--- src/rtl/qft_phase_gen.sv ---
// Sequential QFT angle generator: emits count angles theta_k = 2*pi*(k*step)/2^ACC_W wrapped to [-pi, pi), S3.4.
// Latency: start sampled at cycle T -> first theta_valid at T+2, then 1 angle/cycle while theta_ready=1.
// Backpressure: while theta_valid && !theta_ready the output register, accumulator and load counter all hold.
module qft_phase_gen #(
    parameter int TOTAL_WIDTH = 8,
    parameter int FRAC_BITS   = 4,
    parameter int ACC_W       = 12,
    parameter int CNT_W       = 8,
    parameter int TWOPI_Q     = 25736
) (
    input  logic                          clk,
    input  logic                          rst,
    input  logic                          start,
    input  logic [ACC_W-1:0]              step,
    input  logic [CNT_W-1:0]              count,
    output logic                          busy,
    output logic signed [TOTAL_WIDTH-1:0] theta,
    output logic [CNT_W-1:0]              theta_idx,
    output logic                          theta_last,
    output logic                          theta_valid,
    input  logic                          theta_ready,
    output logic                          done
);

    // Product width: signed turn fraction times the 16-bit 2*pi constant.
    localparam int PW = ACC_W + 16;
    // Shift that rescales (turn * 2*pi * 2^12) down to FRAC_BITS fractional bits.
    localparam int SH = ACC_W + 12 - FRAC_BITS;
    localparam logic signed [PW-1:0] TWOPI_S = PW'(TWOPI_Q);
    localparam logic signed [PW-1:0] RND_S   = PW'(2 ** (SH - 1));

    typedef enum logic [1:0] {
        S_IDLE = 2'd0,
        S_RUN  = 2'd1,
        S_FIN  = 2'd2
    } state_t;

    state_t                         state_q;
    logic [ACC_W-1:0]               step_q;
    logic [CNT_W-1:0]               count_q;
    logic [ACC_W-1:0]               acc_q;
    logic [CNT_W-1:0]               gen_q;
    logic signed [TOTAL_WIDTH-1:0]  theta_q;
    logic [CNT_W-1:0]               idx_q;
    logic                           last_q;
    logic                           valid_q;
    logic                           busy_q;
    logic                           done_q;

    logic signed [PW-1:0]           a_ext;
    logic signed [PW-1:0]           prod;
    logic signed [PW-1:0]           rnd_sum;
    logic signed [TOTAL_WIDTH-1:0]  theta_d;
    logic [ACC_W-1:0]               acc_d;
    logic [CNT_W-1:0]               gen_d;
    logic                           last_d;
    logic                           load;
    logic                           hs;

    // Binary angle -> radians in S3.4, rounded half up; |result| <= 50 so truncation never overflows.
    always_comb begin
        a_ext   = {{(PW - ACC_W){acc_q[ACC_W-1]}}, acc_q};
        prod    = a_ext * TWOPI_S;
        rnd_sum = prod + RND_S;
        theta_d = TOTAL_WIDTH'(rnd_sum >>> SH);
    end

    // Next accumulator / counter values and the load / handshake qualifiers.
    always_comb begin
        acc_d  = acc_q + step_q;
        gen_d  = gen_q + CNT_W'(1);
        last_d = (gen_d == count_q);
        load   = (!valid_q || theta_ready) && (gen_q != count_q);
        hs     = valid_q && theta_ready;
    end

    // Control FSM with registered stream outputs; start is only honoured in IDLE.
    always_ff @(posedge clk) begin
        if (rst) begin
            state_q <= S_IDLE;
            step_q  <= '0;
            count_q <= '0;
            acc_q   <= '0;
            gen_q   <= '0;
            theta_q <= '0;
            idx_q   <= '0;
            last_q  <= 1'b0;
            valid_q <= 1'b0;
            busy_q  <= 1'b0;
            done_q  <= 1'b0;
        end else begin
            done_q <= 1'b0;
            case (state_q)
                S_IDLE: begin
                    if (start) begin
                        step_q  <= step;
                        count_q <= count;
                        acc_q   <= '0;
                        gen_q   <= '0;
                        busy_q  <= 1'b1;
                        if (count == '0) begin
                            state_q <= S_FIN;
                            done_q  <= 1'b1;
                        end else begin
                            state_q <= S_RUN;
                        end
                    end
                end
                S_RUN: begin
                    if (load) begin
                        theta_q <= theta_d;
                        idx_q   <= gen_q;
                        last_q  <= last_d;
                        valid_q <= 1'b1;
                        acc_q   <= acc_d;
                        gen_q   <= gen_d;
                    end else if (hs) begin
                        valid_q <= 1'b0;
                    end
                    if (hs && last_q) begin
                        state_q <= S_FIN;
                        done_q  <= 1'b1;
                    end
                end
                S_FIN: begin
                    state_q <= S_IDLE;
                    busy_q  <= 1'b0;
                end
                default: begin
                    state_q <= S_IDLE;
                    busy_q  <= 1'b0;
                    valid_q <= 1'b0;
                end
            endcase
        end
    end

    assign busy        = busy_q;
    assign theta       = theta_q;
    assign theta_idx   = idx_q;
    assign theta_last  = last_q;
    assign theta_valid = valid_q;
    assign done        = done_q;

endmodule

--- config.mk ---
export PLATFORM = ihp-sg13g2
export DESIGN_NAME = qft_phase_gen
export DESIGN_NICKNAME = d
export VERILOG_FILES = /design/src/rtl/qft_phase_gen.sv
export SDC_FILE = /design/constraint.sdc
export NUM_CORES = 1
export LEC_CHECK = 0
export BUFFER_PORTS_ARGS = -buffer_cell sg13g2_buf_4
export CORE_MARGIN = 20
export CORE_UTILIZATION = 56
export DETAILED_ROUTE_END_ITERATION = 6
export GPL_TIMING_DRIVEN = 1
export PLACE_DENSITY = 0.75
export SLEW_MARGIN = 25
export SYNTH_ARGS = -nofsm -noshare
export SYNTH_HDL_FRONTEND = slang
export SYNTH_SLANG_ARGS = --single-unit
--- constraint.sdc ---
create_clock -name clk -period 5.5 [get_ports clk]
set_input_delay 0.55 -clock clk [delete_from_list [all_inputs] [get_ports clk]]
set_output_delay 0.55 -clock clk [all_outputs]
set_load 0.02 [all_outputs]
# --- Yosys cells after proc, flatten, opt, wreduce, memory -nomap -nowiden ---
# Index checks and enable logic that the tools add are counted.
word_totals:
  register_bits: 62
  latch_bits: 0
  ram_bits: 0
  rom_bits: 0
  in_bits: 24
  mem_count: 0
classes:
  addsub: 3
  mul: 1
  div_mod_pow: 0
  n_lt_le_gt_ge: 0
  eq_ne: 8
  shift: 0
  n_mux: 19
  bitwise: 2
  reduce_logical: 15
ops:
  columns: ["cell", "n"]
  rows:
  - ["$add A28 B21 Y28 const B", 1]
  - ["$mul A12 B13 Y25 const B", 1]
  - ["$mux W12", 2]
  - ["$pmux W12 S2", 1]
  - ["$mux W8", 2]
  - ["$pmux W8 S2", 1]
  - ["$add A12 B12 Y12", 1]
  - ["$reduce_and A2 Y1", 5]
  - ["$add A8 B1 Y8 const B", 1]
  - ["$eq A8 B8 Y1", 1]
  - ["$logic_not A8 Y1", 1]
  - ["$ne A8 B8 Y1", 1]
  - ["$mux W1", 6]
  - ["$mux W2", 3]
  - ["$ne A2 B2 Y1 const B", 3]
  - ["$pmux W1 S2", 3]
  - ["$pmux W2 S2", 1]
  - ["$logic_and A1 B1 Y1", 3]
  - ["$ne A3 B3 Y1 const B", 1]
  - ["$reduce_and A3 Y1", 1]
  - ["$eq A2 B1 Y1 const B", 1]
  - ["$eq A2 B2 Y1 const B", 1]
  - ["$logic_not A2 Y1", 1]
  - ["$not A1 Y1", 2]
  - ["4 further kinds", 4]

# --- Longest topological paths before layout ---
# Gate-level depths: netlist (run 1).
logic_depth:
  word_depth: 5
  ltp_mapped: 15
  depth_no_buf: 12

# --- Least setup slack after synthesis (run 1) ---
# No wires, ideal clock.
synth_timing:
  kind: "register to register"
  start: "reg acc_q[10]"
  end: "reg theta_q[5], in the netlist theta[5]"
  setup_ps: 125
  arrival_ps: 2191
  path_slack_ps: 3184
  path_stages_with_launch: 14
  n_path_buf: 1
  cell_sequence: "dfrbpq_1 buf_16 xor2_1 xnor2_1 xor2_1 a22oi_1 xnor2_1 xnor2_1 a21oi_2 a221oi_1 mux2_2 a221oi_1 xnor2_1 a21oi_1"
synth_between:
  elab_chain_cells: 2
synth_lines:
  columns: ["item", "line", "rtl"]
  rows:
  - ["start, declared", "41", "logic [ACC_W-1:0] acc_q;"]
  - ["start signal, assigned", "83", "acc_q <= '0;"]
  - ["start signal, assigned", "98", "acc_q <= '0;"]
  - ["start signal, assigned", "115", "acc_q <= acc_d;"]
  - ["$mul A12 B13 Y25", "63", "prod = a_ext * TWOPI_S;"]
  - ["$add A28 B21 Y28", "64", "rnd_sum = prod + RND_S;"]
  - ["end signal, assigned", "111", "theta_q <= theta_d;"]
  - ["end, declared", "43", "logic signed [TOTAL_WIDTH-1:0] theta_q;"]
# No other way between the ends.
# A chain may end at the register's enable or synchronous reset.

# --- Final worst setup path (run 1) ---
layout_timing:
  start: "reg acc_q[8]"
  end: "reg theta_q[5], in the netlist theta[5]"
# Same word-level chain as after synthesis.

==> reports/results.ini, run 1 <==
[sta]
setup_tns_ns = 0
clock-skew-final_ns = 0.00468
tightest_slew_ns = 0.388
max_freq_ghz = 0.336
hold_violations = 0
period_share_pct = 54.1
drv_fanout = 1
setup-violations-final = 0
maxSlewViolCount = 0
slew_headroom_pct = 84.5
grt_setup_unrepaired = false
period_needed_ns = 2.98

[run_status]
violations = fanout limit
outcome = complete, but fails checks

[pwr]
peakVddDrop_uv = 3620
switching_share_pct = 20.9
seq_power_share_pct = 55.4
p_leak_nw = 442
p_int_mw = 0.910
combPwrFrac_pct = 14.2
clkPwrFrac_pct = 30.3
p_total_mw = 1.15
switchingPower_mw = 0.240
powerDensity_nw_per_um2 = 99.2

[synth]
synth.top_cell.area_share_pct = 29.1
ys_ff_latch = 61
seq_area_frac_synth_pct = 29.1
ys_types = 35
synthCells = 803
syn_area_per_cell_um2 = 12.8
synth_area_leaders = dfrbpq_1, nand2_1, xnor2_1, a21oi_1, o21ai_1
netlist_area_um2 = 10300
yosys.area.top_type = dfrbpq_1
ys_warn_count = 1

[global_route]
grtUsageTotal_pct = 9.34
grt_max_degree = 17
grt_pass1_wl_um = 34700
grt_overflow = 0
antenna_found_initial = 0
grt_pass1_vias = 5673

[die]
dieArea_um2 = 30800
ios = 44
start_util_pct = 57.5
die_w_um = 175
fp.dieH_um = 175
n_tap_cell = 0
num_rows = 35
core_um2 = 17800

[worst_setup_path]
critPathArrivalTime_ns = 3.18
setup.worst_path.start = acc_q[8]
crit_path_start_kind = register
r2r_start = acc_q[8]
path_max_fanout = 8
critPathMaxStageDelay_ns = 0.33
critPathKind = register to register
slowest_stage = a221oi_1
cp.required_ns = 5.70
end_kind = register
r2r_slack_ns = 2.52
cp_cell_sequence = buf_1, buf_1, buf_1, nor2b_1, mux2_1, o21ai_1, a22oi_1, xnor2_1, xnor2_1, a21oi_2, a221oi_1, mux2_2, a221oi_1, xnor2_1, a21oi_1
ff2ff_path_depth = 15
r2r-end = theta[5]

[cts]
htree_levels = 4
clock-sinks = 61
hold_buffers = 0
path_clk_slew_ns = 0.03
cts_resized = 0
cts_buffers = 17
tritoncts = done
cts_setup_buffers = 0
cts_buffer_depth = 2
cts_root_buffer = buf_4
clk_latency_ns = 0.32

[layout]
layout_commonest_cell = nand2_1
fin_nets = 945
fillCellCount = 960
final_cell_mix = nand2_1, a21oi_1, buf_1
drive_gt1_share_pct = 7.05
n_antenna_cell = 0
syn2layout_area_growth_pct = 13.0

[routing]
drt_pre_antenna_iters = 5
finalWirelength_um = 21100
ant_nets = 0
dr.first_iter.drc_count = 467
metal3_wirelength_um = 8750
metal4_length_um = 1360
wl_per_cell_um = 22.8
drc = 0
vias = 5925
drt-metal2-wl_um = 10900
vias_per_cell = 6.43

[worst_hold_path]
hold-path-endpoint = theta[1]
min_path_type = register to register
min_path_cells = 2
holdCritStartpoint = theta[1]

[placement]
place.detailed.hpwl_um = 16900
place.port_buffers = 43
gp_congestion = 0.536

[job]
drv_cap = 0

==> metal layers <==
| metal | part of all wire, % | track usage, % | vias up |
|---|---|---|---|
| Metal2 | 52 | 24.9 | 2663 |
| Metal3 | 42 | 13.6 | 293 |
| Metal1 | - | - | 2967 |
| Metal5 | 0.0048 | 0 | - |
| Metal4 | 6.5 | 0.177 | 2 |
==> registers in the layout, summed over array words and instances, names as in the netlist <==
name and cells:
count_q 8, step_q 12, gen_q 8, theta 7, done 1, busy 1
theta_valid 1, theta_idx 8, state_q 2, theta_last 1, acc_q 12
==> synthesized netlist by cell type <==
| cell type | number |
|---|---|
| xnor2_1 | 61 |
| o21ai_1 | 60 |
| nor2b_1 | 15 |
| dfrbpq_1 | 61 |
| buf_1 | 50 |
| a221oi_1 | 19 |
| tiehi | 1 |
| mux2_1 | 18 |
| nor4_2 | 1 |
| buf_4 | 3 |
| a21o_1 | 28 |
| a21oi_1 | 86 |
| nand2_1 | 125 |
| or4_1 | 1 |
| xor2_1 | 19 |
| nor3_1 | 25 |
| inv_1 | 20 |
| buf_2 | 18 |
| buf_16 | 1 |
| or3_1 | 3 |
| nand2b_1 | 17 |
| and2_1 | 17 |
| nand3_1 | 22 |
| nor3_2 | 1 |
| nand3b_1 | 7 |
| nor2_1 | 63 |
| buf_8 | 1 |
| nand4_1 | 13 |
| nor4_1 | 8 |
| a22oi_1 | 17 |
| and4_1 | 1 |
| mux2_2 | 1 |
| and3_1 | 5 |
| a21oi_2 | 2 |
| or2_1 | 13 |
==> layout make-up <==
cell class,count,area [µm²],share of cell area [%]
flip-flops and latches,61,2990,25.8
inverters,20,109,0.939
clock buffers,17,392,3.38
tie cells,61,443,3.82
clock inverters,3,16.3,0.141
repair buffers,112,1120,9.71
multi-input cells,648,6520,56.2
==> per-stage QoR <==
stage          worst slack, ns  cells  hold slack, ns  utilization, %  area, µm²
3_3_place_gp              2.73    902           0.284            62.7      11200
2_1_floorplan             3.18    863           0.286               -      10700
4_1_cts                   2.58    922           0.298            65.0      11600
3_5_place_dp              2.59    902           0.289            62.7      11200
5_1_grt                   2.36    922           0.317            65.0      11600
6_report                  2.52    922           0.296            65.0      11600
==> kinds of logic (layout without fill, tap and decap cells) <==
group | Yosys count | after routing | share of synthesized area [%]
AND/OR/NAND/NOR | 337 | 337 | 27.7
buffers and inverters | 93 | 152 | 7.29
AO/OA/AOI/OAI | 212 | 212 | 21.1
flip-flops | 61 | 61 | 29.1
XOR/XNOR | 80 | 80 | 11.3
other | 1 | 61 | 0.0707
multiplexers | 19 | 19 | 3.38
==> power by group through the flow <==
stage,sequential [mW],combinational (mW),clock (mW)
after global routing,0.639,0.181,0.374
after CTS,0.637,0.162,0.356
after global placement,0.642,0.156,0
final,0.638,0.164,0.349
after floorplan,0.641,0.115,0
after detailed placement,0.643,0.161,0
==> critical path, delay by kind of cell, from the launching register on <==
kind	cells	cell delay, ns
simple gates	1	0.14
buf+inv	3	0.59
xor+xnor	3	0.53
mux	2	0.43
flops	1	0.22
compound gates	6	0.95
==> worst max path at each step <==
stage                           to  slack, ns  cells past startpoint
final                     theta[5]       2.52                     15
after CTS                 theta[5]       2.58                     15
after global routing      theta[5]       2.36                     15
after floorplan           theta[5]       3.18                     13
after global placement    theta[5]       2.73                     15
after detailed placement  theta[5]       2.59                     15
No activity file was read; power rests on OpenSTA's default activity.
==> run 2, diff against run 1 <==
--- a/config.mk
+++ b/config.mk
@@ -5,12 +5,13 @@
 export SDC_FILE = /design/constraint.sdc
 export NUM_CORES = 1
 export LEC_CHECK = 0
+export ABC_AREA = 1
 export BUFFER_PORTS_ARGS = -buffer_cell sg13g2_buf_4
 export CORE_MARGIN = 20
 export CORE_UTILIZATION = 56
 export DETAILED_ROUTE_END_ITERATION = 6
 export GPL_TIMING_DRIVEN = 1
-export PLACE_DENSITY = 0.75
+export PLACE_DENSITY = 0.76
 export SLEW_MARGIN = 25
 export SYNTH_ARGS = -nofsm -noshare
 export SYNTH_HDL_FRONTEND = slang
==> constraint.sdc (replaced) <==
create_clock -name clk -period 3.07 [get_ports clk]
set_input_delay 0.307 -clock clk [delete_from_list [all_inputs] [get_ports clk]]
set_output_delay 0.307 -clock clk [all_outputs]
set_load 0.02 [all_outputs]
==> run 2 against run 1 <==
The flow still finishes with violations (fanout limit). Wire length down 24%. Clock skew about the same. Non-clock buffer count down 42. Via count down 23%. Critical endpoint unchanged. Largest power group unchanged.
==> reports/results.ini, run 2 <==
[global_route]
grt_pass1_wl_um = 26000  ; -25%
grt_overflow = 0  ; unchanged
antenna_found_initial = 0  ; unchanged
grt_max_degree = 17  ; unchanged
grt_pass1_vias = 4450  ; -22%
grtUsageTotal_pct = 8.18  ; -1.2 points

[routing]
dr.first_iter.drc_count = 288  ; -38%
metal3_wirelength_um = 6550  ; -25%
top_layer = Metal4
ant_nets = 0  ; unchanged
vias = 4583  ; -23%
metal4_length_um = 499  ; -63%
drt-metal2-wl_um = 9030  ; -17%
wl_per_cell_um = 19.3  ; -15%
drc = 0  ; unchanged
vias_per_cell = 5.50  ; -14%
finalWirelength_um = 16100  ; -24%
drt_pre_antenna_iters = 4  ; -1

[layout]
fin_nets = 856  ; -9.4%
n_antenna_cell = 0  ; unchanged
final_cell_mix = nand2_1, inv_1, a21oi_1
top_regs = acc_q x12, step_q x12
syn2layout_area_growth_pct = 15.9
fin_util_pct = 67.2  ; +2.2 points
layout_commonest_cell = nand2_1
design_area_um2 = 10100  ; -13%
drive_gt1_share_pct = 10.1  ; +3.0 points
fillCellCount = 812  ; -15%

[placement]
placed_cell_area_um2 = 9710  ; -13%
gp_congestion = 0.522  ; -2.6%
place.detailed.hpwl_um = 13100  ; -22%
place.port_buffers = 43  ; unchanged

[synth]
ys_warn_count = 1  ; unchanged
syn_area_per_cell_um2 = 12.3  ; -3.6%
synth_area_leaders = dfrbpq_1, nand2_1, xnor2_1, a21oi_1, nand3_1
synth_common_cells = nand2_1, inv_1, a21oi_1
ys_ff_latch = 61  ; unchanged
yosys.area.top_type = dfrbpq_1
synth_flop_cell = dfrbpq_1
ys_types = 32  ; -8.6%
synth.top_cell.area_share_pct = 34.2  ; +5.0 points
netlist_area_um2 = 8750  ; -15%
synthCells = 710  ; -12%
yosysMostFrequentCell = nand2_1
seq_area_frac_synth_pct = 34.2  ; +5.0 points

[sta]
period_share_pct = 91.1  ; +37 points
grt_setup_unrepaired = false
hold_violations = 0  ; unchanged
drv_fanout = 1  ; unchanged
setup_tns_ns = 0  ; unchanged
tightest_slew_ns = 0.391  ; +0.00241 ns
slew_headroom_pct = 84.4  ; -0.096 points
max_freq_ghz = 0.357  ; +6.5%
period_needed_ns = 2.80  ; -0.181 ns
clock-skew-final_ns = 0.00472  ; +0.0000399 ns
maxSlewViolCount = 0  ; unchanged
setup-violations-final = 0  ; unchanged

[die]
n_tap_cell = 0  ; unchanged
num_rows = 32  ; -8.6%
core_um2 = 15100  ; -15%
start_util_pct = 58.0  ; +0.46 points
fp.dieH_um = 165  ; -5.9%
die_w_um = 165  ; -5.9%
dieArea_um2 = 27200  ; -11%
ios = 44  ; unchanged

[job]
drv_cap = 0  ; unchanged

[pwr]
p_int_mw = 1.68  ; +85%
clkPwrFrac_pct = 28.9  ; -1.4 points
switching_share_pct = 22.0  ; +1.2 points
powerDensity_nw_per_um2 = 213  ; +110%
peakVddDrop_uv = 2780  ; -23%
p_leak_nw = 354  ; -20%
seq_power_share_pct = 54.6  ; -0.8 points
switchingPower_mw = 0.476  ; +98%
combPwrFrac_pct = 16.6  ; +2.4 points

[run_status]
violations = fanout limit
outcome = complete, but fails checks

[worst_hold_path]
min_path_type = primary input to register
holdCritStartpoint = rst
min_path_cells = 2  ; unchanged

[worst_setup_path]
crit_path_start_kind = register
path_max_fanout = 7  ; -1
cp.required_ns = 3.27  ; -2.43 ns
critPathKind = register to register
ff2ff_path_depth = 21  ; +6
critPathArrivalTime_ns = 3.00  ; -0.18 ns
setup.worst_path.start = acc_q[11]
r2r_start = acc_q[11]
end_kind = register

[cts]
cts_buffer_depth = 2  ; unchanged
cts_buffers = 17  ; unchanged
cts_resized = 0  ; unchanged
cts_root_buffer = buf_4
hold_buffers = 0  ; unchanged
clk_latency_ns = 0.33  ; about the same
tritoncts = done
clock-sinks = 61  ; unchanged
path_clk_slew_ns = 0.03  ; about the same
htree_levels = 4  ; unchanged

==> run 2: cell types whose count changed in the layout (fill, tap and decap cells not counted), sizes merged, moves of 18 or more <==
cell    previous run  this run
mux2              19         0
a21oi             88        70
nand2            125       160
nand3             22        55
a21o              28         3
nor3              26         8
a221oi            19         0
buf              129        87
inv               23        92
==> run 2: path summary, 6_finish.rpt <==
check                    end  slack (ns)
setup / recovery    theta[5]        0.27
hold / removal    state_q[1]        0.14
setup reg to reg    theta[5]        0.27
hold reg to reg   count_q[4]        0.30
==> run 2: timing repair <==
| action | in CTS | in global routing |
|---|---|---|
| setup buffers | 0 | 2 |
| endpoints found under the setup margin | 0 | 1 |
| endpoints found under the hold margin | 0 | 0 |
==> run 2: power by group through the flow <==
stage | Combinational, mW | Clock, mW | Sequential [mW]
2_1_floorplan | 0.242 | 0 | 1.19
3_3_place_gp | 0.341 | 0 | 1.19
3_5_place_dp | 0.353 | 0 | 1.19
4_1_cts | 0.355 | 0.635 | 1.18
5_1_grt | 0.398 | 0.671 | 1.18
6_report | 0.358 | 0.624 | 1.18
==> run 2: area by class of cell <==
cell class | count | area (µm²) | share of cell area [%]
clock inverters | 3 | 16.3 | 0.161
flip-flops and latches | 61 | 2990 | 29.5
tie cells | 61 | 443 | 4.37
clock buffers | 17 | 392 | 3.87
multi-input cells | 532 | 4990 | 49.2
inverters | 89 | 486 | 4.80
repair buffers | 70 | 820 | 8.09
==> run 2: logic make-up after synthesis <==
family | Yosys count | synth area share [%]
AND/OR/NAND/NOR | 328 | 31.1
XOR/XNOR | 72 | 11.9
flip-flops | 61 | 34.2
AO/OA/AOI/OAI | 132 | 14.0
buffers and inverters | 116 | 8.71
other | 1 | 0.0830
==> run 2: through the flow <==
stage | setup WS [ns] | total power, mW | hold WS [ns] | cells
global route | 0.00478 | 2.25 | 0.116 | 833
global placement | 0.460 | 1.53 | 0.290 | 811
detailed placement | 0.294 | 1.54 | 0.293 | 811
floorplan | 0.762 | 1.43 | 0.276 | 770
finish | 0.272 | 2.16 | 0.137 | 833
CTS | 0.276 | 2.17 | 0.124 | 831
==> run 2: worst max-delay path, cell delays in order, from the launching register on <==
cell      delay, ns
dfrbpq_1       0.26
buf_1          0.22
xor2_1         0.23
nand2_2        0.14
nand2_2        0.07
xnor2_1        0.12
xnor2_1        0.13
or2_2          0.12
nand3_1        0.11
and2_1         0.12
xnor2_1        0.13
xnor2_1        0.17
nand3_1        0.12
nand2b_1       0.07
xnor2_1        0.11
nor2_2         0.10
nand2_2        0.08
nor2_2         0.10
nand2_1        0.08
nand2b_2       0.03
nand3_1        0.09
a21oi_2        0.08
==> run 2: per-layer routing <==
layer / global-route usage (%) / vias up
Metal5: 0 / -
Metal3: 12.4 / 93
Metal4: 0.0169 / 0
Metal1: - / 2499
Metal2: 21.3 / 1991
==> run 3, diff against run 2 <==
--- a/config.mk
+++ b/config.mk
@@ -10,7 +10,7 @@
 export CORE_MARGIN = 20
 export CORE_UTILIZATION = 56
 export DETAILED_ROUTE_END_ITERATION = 6
-export GPL_TIMING_DRIVEN = 1
+export GPL_TIMING_DRIVEN = 0
 export PLACE_DENSITY = 0.76
 export SLEW_MARGIN = 25
 export SYNTH_ARGS = -nofsm -noshare
==> constraint.sdc (replaced) <==
create_clock -name clk -period 3.07 [get_ports clk]
set_input_delay 0.4605 -clock clk [delete_from_list [all_inputs] [get_ports clk]]
set_output_delay 0.4605 -clock clk [all_outputs]
set_load 0.02 [all_outputs]
==> run 3 against run 2 <==
The flow still finishes with violations (fanout limit). Cell area grew 2.5%. Sequential power is essentially flat. Highest routed layer unchanged. Maximum frequency grew 0.46%. Via count rose by 4.3%. Critical endpoint unchanged. Cell count is 3.0% higher. Flip-flop and latch count stayed put. Total power up 1.1%. Utilization up 1.7 points.
==> reports/results.ini, run 3 (synthesis gave the netlist of run 2 again) <==
[die]
start_util_pct = 58.0  ; unchanged
dieArea_um2 = 27200  ; unchanged
fp.dieH_um = 165  ; unchanged
n_tap_cell = 0  ; unchanged
num_rows = 32  ; unchanged
die_w_um = 165  ; unchanged
ios = 44  ; unchanged
core_um2 = 15100  ; unchanged

[routing]
dr.first_iter.drc_count = 294  ; +2.1%
metal4_length_um = 781  ; +57%
drt-metal2-wl_um = 8840  ; -2.2%
vias_per_cell = 5.57  ; +1.2%
metal3_wirelength_um = 7030  ; +7.3%
drc = 0  ; unchanged
wl_per_cell_um = 19.4  ; +0.50%
drt_pre_antenna_iters = 5  ; +1
ant_nets = 0  ; unchanged
finalWirelength_um = 16600  ; +3.5%
vias = 4778  ; +4.3%

[worst_setup_path]
r2r_slack_ns = 0.29  ; about the same
slowest_stage = dfrbpq_1
r2r-end = theta[5]
end_kind = register
path_max_fanout = 8  ; +1
critPathKind = register to register
crit_path_start_kind = register
critPathMaxStageDelay_ns = 0.22  ; -0.04 ns
ff2ff_path_depth = 25  ; +19%
cp.required_ns = 3.27  ; about the same
r2r_start = acc_q[9]
cp_common_cell = nand2_2
critPathArrivalTime_ns = 2.99  ; about the same

[placement]
place.port_buffers = 42  ; -2.3%
place.detailed.hpwl_um = 13700  ; +4.4%
dp_slack_ns = 0.250  ; -0.0444 ns
placed_cell_area_um2 = 9940  ; +2.3%
gp_congestion = 0.517  ; -0.96%

[layout]
fin_util_pct = 68.9  ; +1.7 points
fillCellCount = 767  ; -5.5%
layout_commonest_cell = nand2_1
syn2layout_area_growth_pct = 18.8
fin_nets = 881  ; +2.9%
top_regs = acc_q x12, step_q x12
n_antenna_cell = 0  ; unchanged
drive_gt1_share_pct = 10.8  ; +0.76 points
design_area_um2 = 10400  ; +2.5%
final_cell_mix = nand2_1, inv_1, a21oi_1

[sta]
hold_violations = 0  ; unchanged
setup_slack_ns = 0.285  ; +0.0129 ns
tightest_slew_ns = 0.410  ; +0.0190 ns
max_freq_ghz = 0.359  ; +0.46%
setup_tns_ns = 0  ; unchanged
period_share_pct = 90.7  ; -0.42 points
setup-violations-final = 0  ; unchanged
slew_headroom_pct = 83.7  ; -0.76 points
grt_setup_unrepaired = false
clock-skew-final_ns = 0.00672  ; +0.00201 ns
period_needed_ns = 2.78  ; -0.0129 ns
maxSlewViolCount = 0  ; unchanged
drv_fanout = 1  ; unchanged

[cts]
cts_buffer_depth = 2  ; unchanged
clk_latency_ns = 0.33  ; about the same
clock-sinks = 61  ; unchanged
cts_root_buffer = buf_4
path_clk_slew_ns = 0.03  ; about the same
htree_levels = 4  ; unchanged
cts_buffers = 17  ; unchanged
tritoncts = done
hold_buffers = 0  ; unchanged

[global_route]
grtUsageTotal_pct = 8.57  ; +0.38 points
grt_max_degree = 17  ; unchanged
grt_overflow = 0  ; unchanged
grt_pass1_wl_um = 27000  ; +3.9%
grt_pass1_vias = 4530  ; +1.8%
antenna_found_initial = 0  ; unchanged

[run_status]
outcome = complete, but fails checks
violations = fanout limit

[worst_hold_path]
min_path_cells = 3  ; +1
hold-path-endpoint = step_q[6]
holdCritStartpoint = step[6]
min_path_type = primary input to register

[job]
drv_cap = 0  ; unchanged

[pwr]
peakVddDrop_uv = 3650  ; +31%
powerDensity_nw_per_um2 = 210  ; -1.4%
p_leak_nw = 350  ; -1.0%

run 3: power by group:
part / internal, mW / switching, mW
sequential: 1.15 / 0.0238
clock: 0.395 / 0.236
combinational: 0.151 / 0.230
total: 1.69 / 0.490
run 3: through the flow:
step                      hold WS, ns  instances  total power [mW]
after detailed placement        0.294        832              1.56
after CTS                       0.281        852              2.19
after floorplan                 0.276        770              1.43
after global routing            0.277        858              2.27
final                           0.293        858              2.18
after global placement          0.291        812              1.53
run 3: layout make-up:
class	count	area [µm²]	area share [%]
Multi-Input combinational cell	532	4990	48.0
Clock inverter	3	16.3	0.157
Tie cell	61	443	4.26
Sequential cell	61	2990	28.7
Buffer	27	276	2.65
Timing Repair Buffer	68	802	7.72
Inverter	89	486	4.68
Clock buffer	17	392	3.77
run 3: how the worst max path moves through the flow:
stage	to	slack [ns]	from
after floorplan	theta[5]	0.76	acc_q[9]
after global placement	theta[5]	0.54	acc_q[9]
after detailed placement	theta[5]	0.25	acc_q[9]
after CTS	theta[5]	0.23	acc_q[9]
after global routing	theta[5]	0.005	acc_q[9]
final	theta[5]	0.29	acc_q[9]
run 3: repair_timing:
| action | in CTS | in global routing |
|---|---|---|
| setup endpoints to repair | 0 | 2 |
| resized for setup | 0 | 1 |
| endpoints found under the hold margin | 0 | 0 |
| setup buffers | 0 | 6 |
run 3: metal layers:
metal / share of wire (%) / vias up / GRT usage (%)
Metal1: - / 2547 / -
Metal2: 53 / 2073 / 22.0
Metal3: 42 / 158 / 13.3
Metal4: 4.7 / 0 / 0
Metal5: 0 / - / 0
run 3: worst max-delay path: cells and delay by family, from the launching register on:
family	cells	cell delay (ns)
buffers and inverters	2	0.28
AO/OA/AOI/OAI	1	0.07
XOR/XNOR	4	0.60
flip-flops	1	0.22
AND/OR/NAND/NOR	18	1.49
